===== src/rtl/rv_muldiv_seq.sv =====
// Iterative RV32M multiply/divide sequencer: radix-2 shift-add multiply, restoring divide.
// Optional macro RV_MULDIV_FAST_MUL_EN swaps the iterative multiply for a combinational one.
module rv_muldiv_seq #(
    parameter int unsigned XLEN = 32
) (
    input  logic            clk_i,
    input  logic            rst_i,
    input  logic            flush_i,
    input  logic            valid_i,
    input  logic [2:0]      funct3_i,
    input  logic [XLEN-1:0] rs1_i,
    input  logic [XLEN-1:0] rs2_i,
    output logic            ready_o,
    output logic            stall_o,
    output logic            done_o,
    output logic [XLEN-1:0] result_o
);

    localparam int unsigned CW = $clog2(XLEN) + 1;
    localparam int unsigned PW = 2 * XLEN;
    localparam logic [XLEN-1:0] MIN_NEG = {1'b1, {(XLEN-1){1'b0}}};

`ifdef RV_MULDIV_FAST_MUL_EN
    localparam bit FAST_MUL = 1'b1;
`else
    localparam bit FAST_MUL = 1'b0;
`endif

    typedef enum logic [1:0] {
        IDLE = 2'd0,
        CALC = 2'd1,
        FIX  = 2'd2,
        DONE = 2'd3
    } state_t;

    state_t state, state_n;

    logic [2:0]      op;
    logic            res_neg;
    logic [XLEN-1:0] divisor;
    logic [PW-1:0]   prod;
    logic [CW-1:0]   cnt;

    // Request decode: signedness, magnitudes, result sign and fast-path detection
    logic            in_div;
    logic            signed_a;
    logic            signed_b;
    logic            sign_a;
    logic            sign_b;
    logic [XLEN-1:0] mag_a;
    logic [XLEN-1:0] mag_b;
    logic            neg_in;
    logic            div_zero;
    logic            div_ovf;
    logic            fast_div;
    logic            fast_mul_in;
    logic [XLEN-1:0] fast_res;
    logic            accept;

    assign in_div   = funct3_i[2];
    assign signed_a = !((funct3_i == 3'd3) || (funct3_i == 3'd5) || (funct3_i == 3'd7));
    assign signed_b = (funct3_i == 3'd0) || (funct3_i == 3'd1) ||
                      (funct3_i == 3'd4) || (funct3_i == 3'd6);
    assign sign_a   = signed_a & rs1_i[XLEN-1];
    assign sign_b   = signed_b & rs2_i[XLEN-1];
    assign mag_a    = sign_a ? (XLEN'(0) - rs1_i) : rs1_i;
    assign mag_b    = sign_b ? (XLEN'(0) - rs2_i) : rs2_i;
    // REM/REMU follow the dividend sign; everything else uses the XOR of both signs
    assign neg_in   = (in_div && funct3_i[1]) ? sign_a : (sign_a ^ sign_b);

    assign div_zero    = in_div && (rs2_i == '0);
    assign div_ovf     = in_div && !funct3_i[0] && (rs1_i == MIN_NEG) && (rs2_i == '1);
    assign fast_div    = div_zero || div_ovf;
    assign fast_mul_in = FAST_MUL && !in_div;

    always_comb begin
        fast_res = '0;
        if (div_zero) begin
            fast_res = funct3_i[1] ? rs1_i : '1;
        end else if (div_ovf) begin
            fast_res = funct3_i[1] ? '0 : rs1_i;
        end
    end

    assign accept  = (state == IDLE) && valid_i && !flush_i;
    assign ready_o = (state == IDLE);
    assign stall_o = (state == CALC) || (state == FIX) ||
                     ((state == IDLE) && valid_i && !flush_i);

    // One multiply step: conditional add into the upper half, keep carry, shift right
    logic [XLEN:0]   mul_sum;
    logic [PW-1:0]   mul_step;
    assign mul_sum  = {1'b0, prod[PW-1:XLEN]} + {1'b0, divisor};
    assign mul_step = prod[0] ? {mul_sum, prod[XLEN-1:1]} : {1'b0, prod[PW-1:1]};

    // One restoring divide step: remainder in upper half, quotient shifts in at the bottom
    logic [XLEN:0]   div_tmp;
    logic [XLEN-1:0] div_diff;
    logic            div_ge;
    logic [PW-1:0]   div_step;
    assign div_tmp  = prod[PW-1:XLEN-1];
    assign div_ge   = div_tmp >= {1'b0, divisor};
    assign div_diff = div_tmp[XLEN-1:0] - divisor;
    assign div_step = div_ge ? {div_diff, prod[XLEN-2:0], 1'b1}
                             : {div_tmp[XLEN-1:0], prod[XLEN-2:0], 1'b0};

    logic [PW-1:0] prod_mag;
`ifdef RV_MULDIV_FAST_MUL_EN
    assign prod_mag = op[2] ? prod : (PW'(prod[XLEN-1:0]) * PW'(divisor));
`else
    assign prod_mag = prod;
`endif

    // Sign fix-up and output select
    logic [PW-1:0]   prod_fix;
    logic [XLEN-1:0] div_sel;
    logic [XLEN-1:0] div_fix;
    logic [XLEN-1:0] fix_res;
    assign prod_fix = res_neg ? (PW'(0) - prod_mag) : prod_mag;
    assign div_sel  = op[1] ? prod_mag[PW-1:XLEN] : prod_mag[XLEN-1:0];
    assign div_fix  = res_neg ? (XLEN'(0) - div_sel) : div_sel;

    always_comb begin
        fix_res = '0;
        if (op[2]) begin
            fix_res = div_fix;
        end else if (op[1:0] == 2'd0) begin
            fix_res = prod_fix[XLEN-1:0];
        end else begin
            fix_res = prod_fix[PW-1:XLEN];
        end
    end

    always_ff @(posedge clk_i or posedge rst_i) begin
        if (rst_i) begin
            state <= IDLE;
        end else begin
            state <= state_n;
        end
    end

    always_comb begin
        state_n = state;
        case (state)
            IDLE: begin
                if (accept) begin
                    if (fast_div) begin
                        state_n = DONE;
                    end else if (fast_mul_in) begin
                        state_n = FIX;
                    end else begin
                        state_n = CALC;
                    end
                end
            end
            CALC: begin
                if (cnt == CW'(1)) begin
                    state_n = FIX;
                end
            end
            FIX:     state_n = DONE;
            DONE:    state_n = IDLE;
            default: state_n = IDLE;
        endcase
        if (flush_i) begin
            state_n = IDLE;
        end
    end

    // Operand/product registers and the registered done/result outputs
    always_ff @(posedge clk_i or posedge rst_i) begin
        if (rst_i) begin
            op       <= '0;
            res_neg  <= 1'b0;
            divisor  <= '0;
            prod     <= '0;
            cnt      <= '0;
            done_o   <= 1'b0;
            result_o <= '0;
        end else begin
            done_o <= (state_n == DONE);
            if ((state_n == DONE) && (state != DONE)) begin
                result_o <= (state == FIX) ? fix_res : fast_res;
            end
            if (accept) begin
                op      <= funct3_i;
                res_neg <= neg_in;
                divisor <= mag_b;
                prod    <= {{XLEN{1'b0}}, mag_a};
                cnt     <= (fast_div || fast_mul_in) ? '0 : CW'(XLEN);
            end else if (state == CALC) begin
                prod <= op[2] ? div_step : mul_step;
                cnt  <= cnt - CW'(1);
            end
        end
    end

endmodule

===== config.mk =====
export PLATFORM = asap7
export DESIGN_NAME = rv_muldiv_seq
export DESIGN_NICKNAME = d
export VERILOG_FILES = /design/src/rtl/rv_muldiv_seq.sv
export SDC_FILE = /design/constraint.sdc
export NUM_CORES = 1
export LEC_CHECK = 0
export CORE_ASPECT_RATIO = 0.75
export CORE_MARGIN = 1.2
export CORE_UTILIZATION = 55
export CORNER = BC
export CTS_CLUSTER_DIAMETER = 5
export DETAILED_ROUTE_END_ITERATION = 16
export DONT_BUFFER_PORTS = 1
export PLACE_DENSITY = 0.78
export SLEW_MARGIN = 20
export SYNTH_ARGS = -nofsm -noshare
export SYNTH_HDL_FRONTEND = slang
export SYNTH_SLANG_ARGS = --single-unit

===== constraint.sdc =====
# times in ps, capacitances in fF
create_clock -name clk_i -period 844 [get_ports clk_i]
set_clock_uncertainty 20 [all_clocks]
set_input_delay 0 -clock clk_i [delete_from_list [all_inputs] [get_ports clk_i]]
set_output_delay 0 -clock clk_i [all_outputs]
set_load 10 [all_outputs]

==> results.cfg, run 1 <==
[outcome]
outcome = finished, final reports clean

[die]
io_pins = 106
core_area_um2 = 470
dieArea_um2 = 592
die_y_um = 21.4
row_count = 69
initial_core_util_pct = 56.2
die_x_um = 27.7

[setup_path]
worstSetupEndpointType = flip-flop
critical_path_required_ps = 870
cp-start-kind = flip-flop
worstSetupPathType = flip-flop to flip-flop
worstPathMaxFanout = 40
arrival_ps = 593

[cts]
cts_htree_levels = 4
clkLatencyLatePin_ps = 64
cts-hold-fix-buffers = 472
cts.path.max_buffers = 2
numCtsBuffers = 17
cts_tree = done
cts_setup_buffers = 0
clk_pin_slew_ps = 14
root_buffer = BUFx8
cts.sinks = 141

[yosys]
syn_avg_cell_area_um2 = 0.120
synthDistinctLibCells = 45
synth-seq-cells = 141
syn-cell-area_um2 = 264
syn_inst = 2194
yosys_warnings = 1
yosysSeqAreaShare_pct = 20.2
synth-async-reset-ratio_pct = 100
synth_flop_cell = DFFASRHQNx1

[place]
gp_congestion = 0.649
place_inst = 2325
io_buffers = 0
post-dp-hpwl_mm = 5.45

[final_layout]
fin_cells = 2831
drive_gt1_share_pct = 52.5
final_cell_mix = 474 x BUFx2, 244 x AO21x1, 203 x AND2x2
diodes = 0
area_delta_synth_final_pct = 15.0
mostFrequentLayoutCell = BUFx2
fill_cells = 2096
final_nets = 2718

[global_routing]
grt_pass1_wl_mm = 12.3
gr-total-overflow = 0
grt_usage_pct = 16.6
top_usage_layer = M2
m4_usage_pct = 7.97
first_global_vias = 21600
grt_max_degree = 79
gr-usage-m2_pct = 37.5
grt_util_m3_pct = 31.5

[detailed_routing]
firstDrtPassIters = 4
via_per_inst = 8.75
wl_mm = 8.43
wire_per_inst_um = 2.98
initialDrtViolationCount = 621
drt.antenna.violating_nets = 0
drc = 0
vias = 24800

[sta]
tightest_slew_ps = 286
fmax_ghz = 1.76
setup_viol = 0
slew_violations = 0
post-route-min-period_ps = 567
rsz0062_at_grt = false
relSlewSlack_pct = 10.5
final_hold_viol_count = 0
min_period_over_period_pct = 67.2
tns_ps = 0

[pwr]
leakage_nw = 204
sequentialPowerShare_pct = 20.0
p_clk_share_pct = 10.5
powerDensity_nw_per_um2 = 10800
net-switching-power_mw = 1.41
p_int_mw = 1.88
switching_share_pct = 42.9
pwr-share-comb_pct = 69.5
ir_worst_vdd_uv = 3530

[flow_run]
max_cap_violations = 0

[worst_hold_path]
hp-class = input pin to flip-flop
worst paths after layout:
check | startpoint | endpoint | slack (ps) | depth (start not counted)
max reg2reg | op[1] | result_o[12] | 277 | 13
max | op[1] | result_o[12] | 277 | 13
min | rs1_i[20] | prod[20] | 3 | 7
max in group asynchronous | rst_i | divisor[14] | 692 | 9
min in group asynchronous | rst_i | result_o[26] | 13 | 9
min reg2reg | result_o[15] | result_o[15] | 22 | 1
Yosys cell counts, types with 5 or more instances:
master       number  area share (%)
AOI21x1          24             1.1
NAND2x1         122             4.0
OR3x1            98             3.2
AND5x1           30             1.3
AND2x2          203             6.7
DFFASRHQNx1     141              20
AO22x1            5            0.25
XOR2x2          100             6.1
AND3x1          114             3.8
MAJx2            55             2.7
AOI22x1           7            0.39
OR5x1             8            0.35
OAI21x1          40             1.8
INVx1           126             2.1
AO32x1           22            0.97
OA21x2          171             6.6
NOR2x1           35             1.2
OA211x2          69             3.0
AO221x1          34             1.9
AO21x2            7            0.27
XNOR2x2         198              12
AO21x1          244             8.1
AO222x2          11            0.73
OR2x2            51             1.7
AND4x1           49             1.9
BUFx2           183             5.1
BUFx6f            5            0.28
OR4x1            17            0.66
critical path, stage by stage, from the launching register on:
cell,delay (ps)
DFFASRHQNx1,113
INVx1,132
AO21x1,36
AND5x1,44
AND4x1,37
AND2x2,23
AO21x1,18
XNOR2x2,26
AND2x2,13
OR4x1,26
AND3x1,13
BUFx2,14
AOI21x1,8
BUFx2,18
per-stage QoR:
| stage | power [mW] | instance area [µm²] | worst slack [ps] | util [%] | hold WS [ps] |
|---|---|---|---|---|---|
| 2_1_floorplan | 2.26 | 270 | 481 | - | -26.0 |
| 3_3_place_gp | 2.73 | 262 | 328 | 55.7 | -25.1 |
| 3_5_place_dp | 2.75 | 262 | 318 | 55.7 | -24.8 |
| 4_1_cts | 3.23 | 304 | 294 | 64.6 | -10.7 |
| 5_1_grt | 3.35 | 304 | 270 | 64.6 | 1.47 |
| 6_report | 3.29 | 304 | 277 | 64.6 | 2.73 |
layout make-up:
class	count	area (µm²)	share of cell area [%]
inverters	127	5.63	1.85
multi-input cells	1736	191	62.8
tie cells	141	6.17	2.03
flip-flops and latches	141	53.5	17.6
clock inverters	10	1.15	0.379
repair buffers	481	35.4	11.7
clock buffers	22	6.04	1.99
well taps	173	5.04	1.66
registers in the layout, indices dropped and copies added, names as in the netlist:
signal and cells:
cnt 6, divisor 32, done_o 1, op 3, prod 64, res_neg 1
result_o 32, state 2
power groups by stage:
| stage | clock [mW] | sequential [mW] | combinational [mW] |
|---|---|---|---|
| finish | 0.345 | 0.657 | 2.28 |
| CTS | 0.343 | 0.645 | 2.24 |
| floorplan | 0 | 0.412 | 1.85 |
| detailed placement | 0 | 0.645 | 2.11 |
| global placement | 0 | 0.643 | 2.09 |
| global route | 0.354 | 0.661 | 2.34 |
cell families (layout without fill, tap and decap cells):
kind of cell | Yosys count | in the layout | share of synthesized area (%)
xor+xnor | 298 | 298 | 18.1
compound gates | 651 | 651 | 26.2
fa+ha+maj | 57 | 57 | 2.89
flops | 141 | 141 | 20.2
other cells | 1 | 141 | 0.0166
simple gates | 730 | 730 | 25.1
buf+inv | 316 | 640 | 7.48
layer usage:
layer  wire (µm)  vias to the layer above
M1             -                     8447
M2          2540                    12900
M3          3850                     2999
M4          1700                      387
M5           299                       32
M6            40                        2
M7             3                        -
No activity file was read; power rests on OpenSTA's default activity.
==> inputs of run 2 (changes only) <==
- ABC_AREA: not set -> 1
- PLACE_DENSITY: 0.78 -> 0.81
- clock period: 844 -> 475 ps (I/O delays scaled with it)
==> run 2 against run 1 <==
Effect of this change: critical path type unchanged; cell area increased by 15%; core utilization decreased by 0.89 points; highest routed layer unchanged; power increased by 98%; synthesized cell count increased by 24%; cell count increased by 23%; critical endpoint is now prod[34]; sequential share of layout area decreased by 2.4 points.
==> results.cfg, run 2 <==
[outcome]
outcome = finished, final reports clean

[detailed_routing]
drt.antenna.violating_nets = 0
wl_m4_mm = 2.19
wl_m2_mm = 2.86
initialDrtViolationCount = 608
wire_per_inst_um = 2.89
firstDrtPassIters = 4
vias = 28600
via_per_inst = 8.23
drc = 0
wl_mm = 10.0
route.m3.wl_mm = 4.59

[pwr]
net-switching-power_mw = 3.48
p_clk_share_pct = 9.3
p_int_mw = 3.04
total_power_mw = 6.52
leakage_nw = 211
ir_worst_vdd_uv = 7390
switching_share_pct = 53.4
sequentialPowerShare_pct = 14.9
powerDensity_nw_per_um2 = 18600
pwr-share-comb_pct = 75.9

[yosys]
synth-async-reset-ratio_pct = 100
synth_commonest_cells = 364 x NAND2x1, 295 x NOR2x1, 293 x INVx1
synth_most_common_cell = NAND2x1
yosysTopAreaCellShare_pct = 17.5
synth-xor-area-share_pct = 10.0
synth_fa_ha_area_share_pct = 1.03
syn_inst = 2728
yosysSeqAreaShare_pct = 17.5
yosys.area_share.simple_pct = 30.1
synth_comb_area_leader = compound AO/OA/AOI/OAI gates
syn_avg_cell_area_um2 = 0.112
synth-seq-cells = 141
synth_largest_area_cell = DFFASRHQNx1
synth_area_leaders = DFFASRHQNx1 17%, NAND2x1 10%, AOI21x1 9.3%
synth_compound_area_share_pct = 31.7
synth_flop_cell = DFFASRHQNx1
syn-cell-area_um2 = 306
yosys_warnings = 1
synthDistinctLibCells = 50

[setup_path]
arrival_ps = 459
rr_startpoint = prod[32]
worstSetupPathType = flip-flop to flip-flop
cp-start-kind = flip-flop
critPathLaunch = prod[32]
critical_path_required_ps = 508
worstSetupEndpointType = flip-flop
worstPathMaxFanout = 26

[place]
gp_congestion = 0.694
post_dp_cell_area_um2 = 305
post-dp-hpwl_mm = 6.89
io_buffers = 0

[die]
initial_core_util_pct = 55.6
io_pins = 106
row_count = 75
die_y_um = 22.8
dieArea_um2 = 676
die_x_um = 29.6
core_area_um2 = 550

[final_layout]
final_cell_mix = 523 x BUFx2, 364 x NAND2x1, 294 x NOR2x1
regMostFlops = prod
area_delta_synth_final_pct = 14.6
fill_cells = 2409
diodes = 0
drive_gt1_share_pct = 33.6
largest_reg_flops = 64
final_cell_area_um2 = 351
final_nets = 3348
utilization_pct = 63.7
reg_top3 = prod (64), divisor (32), result_o (32)
mostFrequentLayoutCell = BUFx2

[sta]
setup_viol = 0
slew_violations = 0
tns_ps = 0
fmax_ghz = 2.35
relSlewSlack_pct = 36.2
min_period_over_period_pct = 89.7
whs_ps = 1.05
post-route-min-period_ps = 426
rsz0062_at_grt = false
tightest_slew_ps = 204
final_hold_viol_count = 0

[global_routing]
first_global_vias = 25000
grt_usage_pct = 17.5
grt_max_degree = 91
gr-total-overflow = 0
grt_pass1_wl_mm = 14.8

[cts]
cts.sinks = 141
clk_pin_slew_ps = 15
cts.path.max_buffers = 2
cts_htree_levels = 4
root_buffer = BUFx8
numCtsBuffers = 17
clkLatencyLatePin_ps = 66
cts_tree = done

[worst_hold_path]
hp-class = input pin to flip-flop
hp-start = rs1_i[2]

[flow_run]
max_cap_violations = 0
[run 2: final timing paths]
kind / end / slack [ps] / depth (start not counted)
min in group asynchronous: divisor[1] / 5 / 8
worst min-delay path: result_o[2] / 1 / 10
worst max-delay path: prod[34] / 49 / 13
worst max register to register: prod[34] / 49 / 13
max in group asynchronous: result_o[25] / 327 / 9
worst min register to register: prod[2] / 29 / 1
[run 2: what timing repair did]
item                                   4_1_cts  5_1_grt
endpoints found under the hold margin      181        0
hold buffers                               523        0
setup buffers                                0        0
[run 2: cell type report]
cell class | count | area [µm²] | share of cell area, %
multi-input cells | 2108 | 223 | 63.7
flip-flops and latches | 141 | 53.5 | 15.2
repair buffers | 549 | 40.8 | 11.6
inverters | 317 | 14.4 | 4.11
tie cells | 141 | 6.17 | 1.76
clock buffers | 20 | 5.85 | 1.67
well taps | 188 | 5.48 | 1.56
clock inverters | 11 | 1.20 | 0.341
[run 2: stage by stage]
stage	std cells	setup WS [ps]
CTS	3475	85.9
floorplan	2868	184
detailed placement	2921	92.8
finish	3475	49.1
global placement	2921	96.3
global route	3475	50.7
[run 2: power groups by stage]
stage	combinational, mW	sequential, mW	clock, mW
3_5_place_dp	4.59	0.958	0
2_1_floorplan	4.45	0.729	0
6_report	4.94	0.968	0.605
4_1_cts	4.79	0.950	0.600
5_1_grt	5.04	0.973	0.617
3_3_place_gp	4.55	0.950	0
[run 2: per-layer routing]
metal	GRT usage, %	share of wire [%]	vias to the layer above
M6	0.331	0.47	2
M7	0	0.010	-
M3	33.7	46	3631
M5	3.56	3.5	34
M1	-	-	9816
M2	38.8	28	14600
M4	9.67	22	476
[run 2: cell families after synthesis]
kind of cell             Yosys count
adder cells (fa/ha/maj)           23
AO/OA/AOI/OAI                    906
buffers and inverters            478
AND/OR/NAND/NOR                  989
XOR/XNOR                         190
other                              1
flip-flops                       141
[run 2: worst max-delay path, stage by stage, from the launching register on]
cell         delay [ps]
DFFASRHQNx1          74
XOR2x1               31
NOR2x1               13
OAI21x1              15
OAI21x1              21
AOI21x1              20
NOR2x2               13
OAI21x1              12
NAND2x2              47
INVx4                39
NAND2x1              32
NOR2x1               16
OAI21x1              15
OAI21x1              10
==> inputs of run 3 (changes only) <==
- CORE_UTILIZATION: 55 -> 50
- PLACE_DENSITY: 0.81 -> 0.75
==> run 3 against run 2 <==
Effect of this change: sequential power rose by 2%; register-to-register slack got worse by 18 ps; die area rose by 9.1%; cell area rose by 0.97%; routed wire length fell by 3.7%; sequential share of layout area fell by 0.15 points; non-clock buffer count rose by 23; largest power group unchanged; worst hold slack improved by 0.51 ps.
==> results.cfg, run 3 (synthesis gave the netlist of run 2 again) <==
[cts]
cts_resized = 0
clkLatencyLatePin_ps = 70
root_buffer = BUFx8
clk_pin_slew_ps = 13
numCtsBuffers = 17
cts.sinks = 141
cts.path.max_buffers = 2
cts_htree_levels = 4
cts_tree = done

[final_layout]
drive_gt1_share_pct = 34.1
final_cell_area_um2 = 354
regMostFlops = prod
diodes = 0
reg_top3 = prod (64), divisor (32), result_o (32)
utilization_pct = 59.0
mostFrequentLayoutCell = BUFx2
largest_reg_flops = 64
final_nets = 3371
area_delta_synth_final_pct = 15.8
final_cell_mix = 549 x BUFx2, 364 x NAND2x1, 294 x NOR2x1
fin_cells = 3507
fill_cells = 2768

[setup_path]
r2r_slack_ps = 32
worstSetupEndpointType = flip-flop
critPathBufInv = 3
critical_path_required_ps = 502
timing.rr.end = result_o[22]
cp-start-kind = flip-flop
worstSetupPathType = flip-flop to flip-flop
rr_startpoint = op[1]
path_depth = 16
worstPathMaxFanout = 66
arrival_ps = 470
slowest_stage = DFFASRHQNx1
max_stage_delay_ps = 43
cp_common_cell = OAI21x1
path_cells = BUFx6f, NAND2x1, OAI21x1, NAND2x1, NOR2x2, NAND2x2, NOR2x2, NAND2x2, OAI21x1, NAND2x2, XOR2x1, OAI21x1, AOI21x1, BUFx2, OAI21x1, BUFx2
crit_family = simple AND/OR/NAND/NOR gates
ff2ff_path_depth = 16

[outcome]
outcome = finished, final reports clean

[place]
gp_congestion = 0.683
place_inst = 2925
post-dp-hpwl_mm = 6.83
io_buffers = 0
post_dp_cell_area_um2 = 305
pre_cts_ws_ps = 93.8

[detailed_routing]
route.m3.wl_mm = 4.43
wire_per_inst_um = 2.76
wl_m2_mm = 3.06
firstDrtPassIters = 5
drc = 0
vias = 28100
via_per_inst = 8.02
drt.antenna.violating_nets = 0
initialDrtViolationCount = 739
wl_mm = 9.67
wl_m4_mm = 1.91

[die]
die_y_um = 23.8
initial_core_util_pct = 50.9
row_count = 78
core_area_um2 = 600
dieArea_um2 = 737
io_pins = 106
die_x_um = 31.0

[pwr]
ir_worst_vdd_uv = 6180
leakage_nw = 213
total_power_mw = 6.51
powerDensity_nw_per_um2 = 18400

[sta]
final_hold_viol_count = 0
post-route-min-period_ps = 443
fmax_ghz = 2.25
rsz0062_at_grt = false
fin_ws_ps = 31.5
tightest_slew_ps = 221
tns_ps = 0
slew_violations = 0
whs_ps = 1.56
relSlewSlack_pct = 31.0
setup_viol = 0
min_period_over_period_pct = 93.4

[worst_hold_path]
holdPathEnd = prod[5]
hp-start = rs1_i[5]
hp-class = input pin to flip-flop
min_delay_path_depth = 9

[global_routing]
grt_pass1_wl_mm = 14.2
first_global_vias = 24400
grt_usage_pct = 15.5
grt_max_degree = 91
gr-total-overflow = 0

[flow_run]
max_cap_violations = 0
## run 3: worst max path at each step
| stage | startpoint | endpoint | slack [ps] |
|---|---|---|---|
| after floorplan | op[1] | result_o[22] | 184 |
| after CTS | op[1] | result_o[22] | 81 |
| after detailed placement | prod[33] | prod[34] | 94 |
| final | op[1] | result_o[22] | 32 |
| after global routing | op[1] | result_o[22] | 38 |
| after global placement | prod[34] | prod[34] | 100 |
## run 3: worst min-delay path, cell delays in order
cell and delay (ps):
BUFx2 10, BUFx2 12, BUFx2 13, INVx1 5, BUFx2 12, BUFx2 15, OA21x2 17, AOI21x1 6
BUFx2 13
## run 3: final cells by class
type	count	area, µm²	share of cell area, %
repair buffers	572	42.9	12.1
flip-flops and latches	141	53.5	15.1
multi-input cells	2108	223	63.1
inverters	317	14.4	4.07
tie cells	141	6.17	1.74
well taps	196	5.72	1.61
clock buffers	19	5.61	1.59
clock inverters	13	2.48	0.700
## run 3: layer usage
metal	track usage [%]	part of all wire, %	vias up
M3	30.0	46	3067
M4	7.36	20	299
M6	0	0.041	2
M5	2.81	2.8	12
M2	35.7	32	14900
M1	-	-	9869
M7	0	0	-
## run 3: repair_timing
| action | in CTS | in global routing |
|---|---|---|
| hold buffers | 546 | 2 |
| hold endpoints to repair | 220 | 1 |
| setup buffers | 0 | 0 |
| setup endpoints to repair | 0 | 0 |
## run 3: power breakdown
part	internal, mW	total (mW)	switching, mW	leakage [nW]
Clock	0.366	0.627	0.261	6.84
Sequential	0.586	0.988	0.401	15.6
Combinational	2.10	4.89	2.80	191
Total	3.05	6.51	3.46	213
